==> src/rtl/pipe_dest_tracker_pkg.sv <==
// Shared types for the pipeline destination tracker: the register-number type,
// the packed per-stage slot record, slot indices and small helper functions.
package pipe_dest_tracker_pkg;

    // Architectural register number; register 0 doubles as "no writer".
    typedef logic [4:0] regbits_t;

    // Everything downstream hazard logic needs to know about one in-flight instruction.
    typedef struct packed {
        logic     valid;
        regbits_t rd;
        logic     regwr;
        logic     memren;
        logic     memwen;
        logic     beq;
        logic     bne;
        logic     j;
        logic     jr;
    } stage_t;

    // A bubble is an all-zero slot.
    localparam stage_t STAGE_BUBBLE = '0;

    localparam regbits_t REG_NONE = 5'd0;

    // Slot ordering used for the replicated slot instances.
    localparam int NUM_SLOTS = 3;
    localparam int SLOT_E    = 0;
    localparam int SLOT_M    = 1;
    localparam int SLOT_W    = 2;

    // Destination a slot advertises to the forwarding/hazard logic.
    function automatic regbits_t slot_dest(input stage_t s);
        return (s.valid && s.regwr) ? s.rd : REG_NONE;
    endfunction

    // Saturating increment for the optional event counters.
    function automatic logic [31:0] sat_inc(input logic [31:0] v);
        return (v == 32'hFFFF_FFFF) ? v : v + 32'd1;
    endfunction

endpackage

==> src/rtl/pipe_stage_slot.sv <==
// One pipeline slot register holding a stage_t. Reset beats flush, flush beats
// load, otherwise the slot holds its contents.
module pipe_stage_slot
    import pipe_dest_tracker_pkg::*;
(
    input  logic   clk,
    input  logic   rst,
    input  logic   load_i,
    input  logic   flush_i,
    input  stage_t d_i,
    output stage_t q_o
);

    stage_t state_q;
    stage_t state_d;

    // Next state: flush wins over load so a squashed instruction never enters.
    always_comb begin
        state_d = state_q;
        if (flush_i) begin
            state_d = STAGE_BUBBLE;
        end else if (load_i) begin
            state_d = d_i;
        end
    end

    // Slot register with synchronous reset to a bubble.
    always_ff @(posedge clk) begin
        if (rst) begin
            state_q <= STAGE_BUBBLE;
        end else begin
            state_q <= state_d;
        end
    end

    assign q_o = state_q;

endmodule

==> src/rtl/pipe_dest_tracker.sv <==
// Pipeline destination tracker: follows decode-stage instructions through the
// execute (E), memory (M) and writeback (W) slots and publishes their
// destination registers and control flags to the hazard/forwarding logic.
// Optional build macro PERF_CNT_EN adds saturating stall/flush event counters.
module pipe_dest_tracker
    import pipe_dest_tracker_pkg::*;
(
    input  logic       CLK,
    input  logic       RST,
    input  logic       id_valid,
    input  logic [4:0] id_rs,
    input  logic [4:0] id_rt,
    input  logic [4:0] id_rd,
    input  logic       id_regwr,
    input  logic       id_memren,
    input  logic       id_memwen,
    input  logic       id_beq,
    input  logic       id_bne,
    input  logic       id_j,
    input  logic       id_jr,
    input  logic       alu_zero,
    input  logic       execute_en,
    input  logic       memory_en,
    input  logic       ddeassert,
    input  logic       edeassert,
    input  logic       mdeassert,
    output logic [4:0] read1,
    output logic [4:0] read2,
    output logic [4:0] write1,
    output logic [4:0] write2,
    output logic [4:0] write3,
    output logic       memREN,
    output logic       memWEN,
    output logic       beq,
    output logic       bne,
    output logic       j,
    output logic       jr,
    output logic       zero
`ifdef PERF_CNT_EN
    ,
    output logic [31:0] stall_cnt,
    output logic [31:0] flush_cnt
`endif
);

    // A decode instruction is real only if it is valid and not being squashed.
    logic dec_live;
    assign dec_live = id_valid & ~ddeassert;

    stage_t                 dec_stage;
    stage_t                 slot_d [NUM_SLOTS];
    stage_t                 slot_q [NUM_SLOTS];
    logic   [NUM_SLOTS-1:0] slot_load;
    logic   [NUM_SLOTS-1:0] slot_flush;

    // Pack the decode fields; a squashed or empty decode enters E as a full bubble.
    always_comb begin
        dec_stage = STAGE_BUBBLE;
        if (dec_live) begin
            dec_stage.valid  = 1'b1;
            dec_stage.rd     = id_rd;
            dec_stage.regwr  = id_regwr;
            dec_stage.memren = id_memren;
            dec_stage.memwen = id_memwen;
            dec_stage.beq    = id_beq;
            dec_stage.bne    = id_bne;
            dec_stage.j      = id_j;
            dec_stage.jr     = id_jr;
        end
    end

    // Slot chaining: W takes the pre-edge M value, so an M flush in the same
    // cycle still lets the instruction leaving M reach W.
    always_comb begin
        slot_d[SLOT_E] = dec_stage;
        slot_d[SLOT_M] = slot_q[SLOT_E];
        slot_d[SLOT_W] = slot_q[SLOT_M];

        slot_load          = '0;
        slot_load[SLOT_E]  = execute_en;
        slot_load[SLOT_M]  = memory_en;
        slot_load[SLOT_W]  = memory_en;

        slot_flush         = '0;
        slot_flush[SLOT_E] = edeassert;
        slot_flush[SLOT_M] = mdeassert;
    end

    genvar gi;
    generate
        for (gi = 0; gi < NUM_SLOTS; gi++) begin : g_slot
            pipe_stage_slot u_slot (
                .clk     (CLK),
                .rst     (RST),
                .load_i  (slot_load[gi]),
                .flush_i (slot_flush[gi]),
                .d_i     (slot_d[gi]),
                .q_o     (slot_q[gi])
            );
        end
    endgenerate

    // Decode-stage sources are combinational and zeroed when decode is not live.
    assign read1 = dec_live ? id_rs : REG_NONE;
    assign read2 = dec_live ? id_rt : REG_NONE;

    // Published destinations; register 0 means no writer in that slot.
    assign write1 = slot_dest(slot_q[SLOT_E]);
    assign write2 = slot_dest(slot_q[SLOT_M]);
    assign write3 = slot_dest(slot_q[SLOT_W]);

    // Memory-slot access flags.
    assign memREN = slot_q[SLOT_M].valid & slot_q[SLOT_M].memren;
    assign memWEN = slot_q[SLOT_M].valid & slot_q[SLOT_M].memwen;

    // Execute-slot control-flow flags; zero passes straight through.
    assign beq  = slot_q[SLOT_E].valid & slot_q[SLOT_E].beq;
    assign bne  = slot_q[SLOT_E].valid & slot_q[SLOT_E].bne;
    assign j    = slot_q[SLOT_E].valid & slot_q[SLOT_E].j;
    assign jr   = slot_q[SLOT_E].valid & slot_q[SLOT_E].jr;
    assign zero = alu_zero;

`ifdef PERF_CNT_EN
    logic [31:0] stall_cnt_q;
    logic [31:0] stall_cnt_d;
    logic [31:0] flush_cnt_q;
    logic [31:0] flush_cnt_d;

    // Count cycles where execute is stalled and cycles carrying any E/M flush.
    always_comb begin
        stall_cnt_d = stall_cnt_q;
        flush_cnt_d = flush_cnt_q;
        if (!execute_en) begin
            stall_cnt_d = sat_inc(stall_cnt_q);
        end
        if (edeassert | mdeassert) begin
            flush_cnt_d = sat_inc(flush_cnt_q);
        end
    end

    // Counter registers, cleared by reset.
    always_ff @(posedge CLK) begin
        if (RST) begin
            stall_cnt_q <= '0;
            flush_cnt_q <= '0;
        end else begin
            stall_cnt_q <= stall_cnt_d;
            flush_cnt_q <= flush_cnt_d;
        end
    end

    assign stall_cnt = stall_cnt_q;
    assign flush_cnt = flush_cnt_q;
`endif

endmodule

==> config.mk <==
export PLATFORM = asap7
export DESIGN_NAME = pipe_dest_tracker
export DESIGN_NICKNAME = d
export VERILOG_FILES = /design/src/rtl/pipe_dest_tracker_pkg.sv /design/src/rtl/pipe_stage_slot.sv /design/src/rtl/pipe_dest_tracker.sv
export SDC_FILE = /design/constraint.sdc
export NUM_CORES = 1
export LEC_CHECK = 0
export BUFFER_PORTS_ARGS = -buffer_cell BUFx4_ASAP7_75t_R
export CORE_UTILIZATION = 45
export CORNER = TC
export CTS_CLUSTER_SIZE = 16
export DETAILED_ROUTE_END_ITERATION = 16
export GPL_ROUTABILITY_DRIVEN = 0
export PLACE_DENSITY = 0.74
export SYNTH_ARGS = -nofsm -noshare
export SYNTH_HDL_FRONTEND = slang
export SYNTH_SLANG_ARGS = --single-unit
==> constraint.sdc <==
# times in ps, capacitances in fF
create_clock -name CLK -period 195 [get_ports CLK]
set_clock_uncertainty 15 [all_clocks]
set_input_delay 9.75 -clock CLK [delete_from_list [all_inputs] [get_ports CLK]]
set_output_delay 9.75 -clock CLK [all_outputs]
set_load 5 [all_outputs]
==> results of run 1 <==
-- cells in the mapped netlist --
cell      count  area, sq um
AND3x1       10        0.875
AND4x1        7        0.714
AND4x2        5        0.583
AO21x1        1       0.0875
BUFx12f       1        0.262
BUFx2         7        0.510
BUFx3         3        0.262
BUFx4f        1        0.117
BUFx6f        4        0.583
DFFHQNx1     29         8.46
INVx1        19        0.831
INVx3         1       0.0729
NAND2x1      16         1.40
NOR2x1       35         3.06
OA211x2      17         1.98
OA21x2       12         1.22
OR2x2         3        0.262
-- kinds of logic after synthesis --
| logic type | Yosys count |
|---|---|
| compound gates | 30 |
| buf+inv | 36 |
| flops | 29 |
| simple gates | 76 |
-- where the power goes --
part | total [mW] | switching, mW | internal [mW]
Clock | 0.0964 | 0.0560 | 0.0404
Sequential | 0.185 | 0.00409 | 0.181
Combinational | 0.0632 | 0.0285 | 0.0347
Total | 0.345 | 0.0886 | 0.256
-- metal layers --
| metal | GRT usage | vias up | routed length [microns] |
|---|---|---|---|
| M1 | - | 708 | - |
| M2 | 0.115 | 830 | 131 |
| M3 | 0.144 | 97 | 206 |
| M4 | 0.0349 | 49 | 37 |
| M5 | 0.0460 | 0 | 36 |
| M6 | 0 | 0 | 0 |
| M7 | 0 | - | 0 |
-- cell type report --
cell class / count / area, sq um / area share
clock buffer: 7 / 0.554 / 0.0181
timing repair buffer: 85 / 8.91 / 0.292
multi-input combinational: 106 / 10.2 / 0.336
sequential: 29 / 8.46 / 0.277
tap: 50 / 1.46 / 0.0478
inverter: 20 / 0.904 / 0.0296
-- worst max-delay path: stages, from the launching register on --
cell and delay, ps:
DFFHQNx1 57, BUFx3 29, NOR2x1 15, BUFx4 32
-- per-stage QoR --
step | utilization | power [mW]
floorplan | - | 0.232
global placement | 0.598 | 0.248
detailed placement | 0.598 | 0.250
CTS | 0.662 | 0.344
global route | 0.665 | 0.354
finish | 0.665 | 0.345
-- final timing paths --
check                                                end  slack, ps  depth (start not counted)
worst max-delay path                                 bne        -14                          3
worst min-delay path                                zero          5                          0
worst max register to register  g_slot[1].u_slot.q_o[12]         23                          4
worst min register to register   g_slot[0].u_slot.q_o[1]         63                          2
-- timing repair --
action,4_1_cts,5_1_grt
setup buffers,4,1
setup endpoints to repair,21,21
gates resized for setup,35,2
endpoints found under the hold margin,12,0
pin swaps,3,0
hold buffers,17,0
==> impl_metrics.yaml, run 1 <==
flow_run:
  drv_cap: 0
cells_and_area:
  fillCellCount: 238
  area_delta_synth_final_pct: 43.4
  nNetsFinal: 278
  largest_reg_flops: 29
  final_area_sq_um: 30.5
  stdcell_count: 297
  diodes: 0
  layout_common_cells: "42 x BUFx4, 34 x NOR2x1, 29 x DFFHQNx1"
  final_common_cell: "BUFx4"
  drive_gt1_frac: 0.530
min_path:
  hold_start: "alu_zero"
  hold_path_class: "in -> out"
logic_synthesis:
  synth_area_per_cell_sq_um: 0.124
  synth_seq_cells: 29
  seq_area_frac_synth: 0.397
  synth_nets: 202
  synth-compound-area-share: 0.155
  synth_comb_area_leader: "simple AND/OR/NAND/NOR gates"
  syn_area_sq_um: 21.3
  yosys.area_share.simple: 0.324
  synth_xor_area_frac: 0
  synthCells: 171
  synth_cell_types: 17
  yosysWarningCount: 1
  synth_fa_ha_area_frac: 0
worst_setup_path:
  critPathLaunchType: "flop"
  end_kind: "output pin"
  r2r-start: "g_slot[0].u_slot.q_o[12]"
  startpoint: "g_slot[0].u_slot.q_o[12]"
  path_max_fanout: 6
  critPathKind: "reg -> out"
  crit_required_ps: 170
  cp.arrival_ps: 184
placement:
  dp_hpwl_microns: 332
  preCtsSetupSlack_ps: 25.9
  dpl.cell_count: 268
  port_buffers: 60
  place_area_sq_um: 27.5
global_routing:
  grt_usage: 0.0693
  grt_pass1_vias: 1717
  grt_max_degree: 33
  grt_pass1_wl_microns: 697
  grt.overflow.total: 0
detailed_routing:
  wl_per_cell_microns: 1.39
  via_per_inst: 5.67
  route.detailed.drc: 0
  drt_iter0_drc: 4
  ant_nets: 0
  via_count: 1684
  first_pass_iters: 3
  routed_wl_microns: 412
clock_tree:
  cts_buffers: 5
  clock-sinks: 29
  cts_root_buf: "BUFx2"
  cts_buffer_depth: 2
  insertion_delay_ps: 49
  cts_tree: "done"
  htreeDepth: 2
  clk_pin_slew_ps: 28
die:
  die_area_sq_um: 78.8
  start_util: 0.463
  die_h_microns: 8.88
  die_w_microns: 8.88
  io_pins: 63
  core-area_sq_um: 45.9
  core.rowCount: 25
sta:
  tns_ps: -200
  slew_viol_final: 0
  rsz0062_at_grt: "yes"
  whs_ps: 4.64
  worst_pin_slew_ps: 68.5
  finalSetupViolations: 19
  min_period_ps: 209
  slew_headroom: 0.786
  period_share: 1.07
  hold_viol: 0
  fmax_ghz: 4.79
  layout_setup_ws_ps: -13.6
power:
  power.leakage_nw: 32.6
  p_per_area_nw_per_um2: 11300
  ir_drop_uv: 2680
status:
  violations: "setup timing"
  run_status: "complete, but fails checks"
No activity file was read; power rests on OpenSTA's default activity.
==> inputs of run 2 (changes only) <==
PLACE_DENSITY = 0.76   (was 0.74)
==> run 2 against run 1 <==
The run still ends with setup timing unresolved; sequential share of layout area is 0.21 points higher; clock-buffer cell count did not move; wire length grew 3.9%; die area stayed put; design area down 0.76%; critical path type unchanged; largest cell class unchanged.
==> impl_metrics.yaml, run 2 (synthesis gave the netlist of run 1 again) <==
detailed_routing:
  via_count: 1633
  first_pass_iters: 2
  m2_length_microns: 148
  drt_iter0_drc: 17
  via_per_inst: 5.61
  top_layer_used: "M5"
  routed_wl_microns: 428
  ant_nets: 0
  wl_m4_microns: 60
  wl_per_cell_microns: 1.47
  route.detailed.drc: 0
  route.m3.wl_microns: 197
cells_and_area:
  largest_reg_flops: 29
  layout_common_cells: "39 x BUFx4, 33 x NOR2x1, 29 x DFFHQNx1"
  fillCellCount: 257
  drive_gt1_frac: 0.523
  nNetsFinal: 272
  final_common_cell: "BUFx4"
  final_area_sq_um: 30.3
  area_delta_synth_final_pct: 42.3
  diodes: 0
global_routing:
  grt_max_degree: 33
  grt.overflow.total: 0
  grt_usage: 0.0688
  grt_pass1_wl_microns: 683
  grt_pass1_vias: 1603
worst_setup_path:
  critPathKind: "reg -> out"
  path_max_fanout: 5
  cp.arrival_ps: 182
  end_kind: "output pin"
  rrSetupSlack_ps: 19
  critPathLaunchType: "flop"
  crit_required_ps: 170
sta:
  finalSetupViolations: 19
  min_period_ps: 206
  rsz0062_at_grt: "yes"
  tns_ps: -175
  layout_setup_ws_ps: -11.3
  period_share: 1.06
  worst_pin_slew_ps: 89.2
  hold_viol: 0
  slew_headroom: 0.721
  slew_viol_final: 0
  fmax_ghz: 4.85
power:
  pwr-share-clk: 0.281
  internal_power_mw: 0.255
  power.leakage_nw: 32.5
  sw_frac_of_total: 0.258
  p_comb_frac: 0.181
  ir_drop_uv: 2350
  total_power_mw: 0.344
  p_per_area_nw_per_um2: 11300
  sequentialPowerShare: 0.538
  switchingPower_mw: 0.0887
die:
  die_h_microns: 8.88
  core.rowCount: 25
  die_area_sq_um: 78.8
  start_util: 0.463
  core-area_sq_um: 45.9
  io_pins: 63
  die_w_microns: 8.88
clock_tree:
  insertion_delay_ps: 48
  htreeDepth: 2
  cts_root_buf: "BUFx2"
  cts_tree: "done"
  cts_buffers: 5
  cts_buffer_depth: 2
  clk_pin_slew_ps: 26
  clock-sinks: 29
placement:
  port_buffers: 60
  dp_hpwl_microns: 304
  place_area_sq_um: 27.3
status:
  run_status: "complete, but fails checks"
  violations: "setup timing"
min_path:
  hold_path_class: "in -> out"
flow_run:
  drv_cap: 0
## run 2: changes by cell type in the layout (fill, tap and decap cells not counted)
cell,change
BUFx2,-5
BUFx4,-3
BUFx6f,+2
NOR2x1,-1
NOR2x2,+1
OR2x2,-1
OR2x6,+1
## run 2: power by group through the flow
stage                     Clock (mW)  Combinational [mW]  Sequential (mW)
after CTS                     0.0980              0.0616            0.185
after floorplan                    0              0.0396            0.192
after detailed placement           0              0.0562            0.193
after global routing           0.102              0.0646            0.185
final                         0.0966              0.0622            0.185
after global placement             0              0.0558            0.192
## run 2: layout make-up
type                            instances  area (sq um)  area share
Clock buffer                            7         0.554      0.0183
Tap cell                               50          1.46      0.0481
Inverter                               20         0.904      0.0298
Sequential cell                        29          8.46       0.279
Timing Repair Buffer                   79          8.53       0.282
Multi-Input combinational cell        106          10.4       0.343
## run 2: per-stage QoR
| step | util | std cells | hold slack (ps) | setup WS (ps) |
|---|---|---|---|---|
| 6_report | 0.660 | 291 | 4.88 | -11.3 |
| 2_1_floorplan | - | 171 | 11.5 | 20.2 |
| 4_1_cts | 0.655 | 290 | 4.69 | -12.7 |
| 3_5_place_dp | 0.595 | 267 | 5.04 | 25.2 |
| 3_3_place_gp | 0.595 | 267 | 5.04 | 29.5 |
| 5_1_grt | 0.660 | 291 | 4.37 | -19.3 |
## run 2: repair_timing
action,4_1_cts,5_1_grt
pin swaps,3,3
setup buffers,4,1
resized for setup,42,3
endpoints found under the setup margin,21,21
hold buffers,12,0
endpoints found under the hold margin,12,0
## run 2: path summary, 6_finish.rpt
check	start	to	depth (start not counted)
max	g_slot[2].u_slot.q_o[12]	write3[1]	3
min	alu_zero	zero	0
max reg2reg	g_slot[0].u_slot.q_o[12]	g_slot[1].u_slot.q_o[12]	4
min reg2reg	g_slot[0].u_slot.q_o[0]	g_slot[0].u_slot.q_o[0]	2
## run 2: worst max-delay path: stages, from the launching register on
cell and delay, ps:
DFFHQNx1 57, OR2x2 37, NOR2x1 17, BUFx6f 22
## run 2: routing by layer
| layer | vias to the layer above | track usage |
|---|---|---|
| M7 | - | 0 |
| M6 | 0 | 0 |
| M5 | 0 | 0.0305 |
| M4 | 35 | 0.0571 |
| M3 | 93 | 0.129 |
| M2 | 809 | 0.124 |
| M1 | 696 | - |
==> inputs of run 3 (changes only) <==
==> constraint.sdc (replaced) <==
# times in ps, capacitances in fF
create_clock -name CLK -period 195 [get_ports CLK]
set_clock_uncertainty 15 [all_clocks]
set_input_delay 39 -clock CLK [delete_from_list [all_inputs] [get_ports CLK]]
set_output_delay 39 -clock CLK [all_outputs]
set_load 5 [all_outputs]
==> run 3 against run 2 <==
The run still ends with setup timing unresolved; sequential power about the same; combinational power shrank 3%; wire length down 6.5%; cell count down 2.4%; via count decreased by 2.4%; first-iteration DRC count did not move; total power increased by 4.6%; critical path type unchanged; largest cell class unchanged; largest power group unchanged.
==> impl_metrics.yaml, run 3 (synthesis gave the netlist of run 1 again) <==
cells_and_area:
  fin_util: 0.655
  ff_latch_area_sq_um: 8.46
  multi_input_area_sq_um: 10.7
  diodes: 0
  area_delta_synth_final_pct: 41.2
  final_common_cell: "BUFx4"
  final_area_sq_um: 30.1
  layout_common_cells: "43 x BUFx4, 29 x DFFHQNx1, 28 x NOR2x1"
  largest_reg_flops: 29
  nNetsFinal: 264
  fillCellCount: 261
  stdcell_count: 284
  drive_gt1_frac: 0.530
clock_tree:
  cts_buffers: 5
  insertion_delay_ps: 50
  cts_root_buf: "BUFx2"
  clock-sinks: 29
  cts_buffer_depth: 2
  cts_tree: "done"
  clk_pin_slew_ps: 29
  htreeDepth: 2
placement:
  dpl.cell_count: 273
  dp_hpwl_microns: 316
  port_buffers: 60
  place_area_sq_um: 28.1
die:
  io_pins: 63
  die_w_microns: 8.88
  start_util: 0.463
  die_h_microns: 8.88
  core.rowCount: 25
  core-area_sq_um: 45.9
  die_area_sq_um: 78.8
worst_setup_path:
  end_kind: "output pin"
  cp.arrival_ps: 184
  critPathLaunchType: "flop"
  path_max_fanout: 5
  critPathKind: "reg -> out"
  crit_required_ps: 141
sta:
  layout_setup_ws_ps: -43.5
  worst_pin_slew_ps: 85.3
  finalSetupViolations: 21
  period_share: 1.22
  hold_viol: 0
  min_period_ps: 238
  rsz0062_at_grt: "yes"
  slew_headroom: 0.733
  fmax_ghz: 4.19
  slew_viol_final: 0
global_routing:
  grt_pass1_wl_microns: 648
  grt_max_degree: 33
  grt_pass1_vias: 1559
  grt.overflow.total: 0
  grt_usage: 0.0649
detailed_routing:
  via_per_inst: 5.61
  route.detailed.drc: 0
  drt_iter0_drc: 17
  first_pass_iters: 3
  routed_wl_microns: 400
  wl_per_cell_microns: 1.41
  ant_nets: 0
  via_count: 1593
power:
  ir_drop_uv: 3020
  p_per_area_nw_per_um2: 12000
  power.leakage_nw: 31.8
status:
  violations: "setup timing"
  run_status: "complete, but fails checks"
flow_run:
  drv_cap: 0
min_path:
  hold_path_class: "in -> reg"
run 3: worst paths after layout:
path | end | start | slack [ps] | cells past startpoint
setup / recovery | write1[4] | g_slot[0].u_slot.q_o[6] | -43 | 3
hold / removal | g_slot[0].u_slot.q_o[1] | id_j | 18 | 3
setup reg to reg | g_slot[2].u_slot.q_o[12] | g_slot[1].u_slot.q_o[12] | 19 | 4
hold reg to reg | g_slot[0].u_slot.q_o[2] | g_slot[0].u_slot.q_o[2] | 58 | 2
run 3: through the flow:
stage	hold slack (ps)	setup slack, ps	TNS (ps)	power, mW
CTS	16.3	-46.1	-901	0.360
detailed placement	58.7	-5.97	-50.0	0.251
finish	17.8	-43.5	-851	0.360
global route	13.2	-53.8	-1044	0.371
floorplan	40.8	-7.14	-35.7	0.232
global placement	58.6	-4.55	-34.8	0.251
run 3: repair_timing:
| action | 4_1_cts | 5_1_grt |
|---|---|---|
| pin swaps | 3 | 1 |
| resized for setup | 35 | 3 |
| setup endpoints to repair | 21 | 31 |
| setup buffers | 1 | 2 |
| hold buffers | 0 | 0 |
run 3: final cells by class:
cell class	instances	area share
multi-input combinational	106	0.355
sequential	29	0.281
timing repair buffer	71	0.260
tap	50	0.0485
inverter	20	0.0306
clock buffer	6	0.0189
clock inverter	2	0.00485
run 3: worst max-delay path, stage by stage, from the launching register on:
cell	delay [ps]
DFFHQNx1	57
OR2x2	37
NOR2x1	18
BUFx6f	22
run 3: power breakdown:
part           total (mW)  internal [mW]  switching, mW
combinational      0.0602         0.0324         0.0278
sequential          0.185          0.181        0.00459
clock               0.114         0.0516         0.0625
run 3: metal layers:
metal / wire (microns) / global-route usage / part of all wire
M4: 42 / 0.0402 / 0.11
M6: 0 / 0 / 0
M5: 35 / 0.0449 / 0.088
M3: 183 / 0.119 / 0.46
M2: 138 / 0.118 / 0.35
M7: 0 / 0 / 0
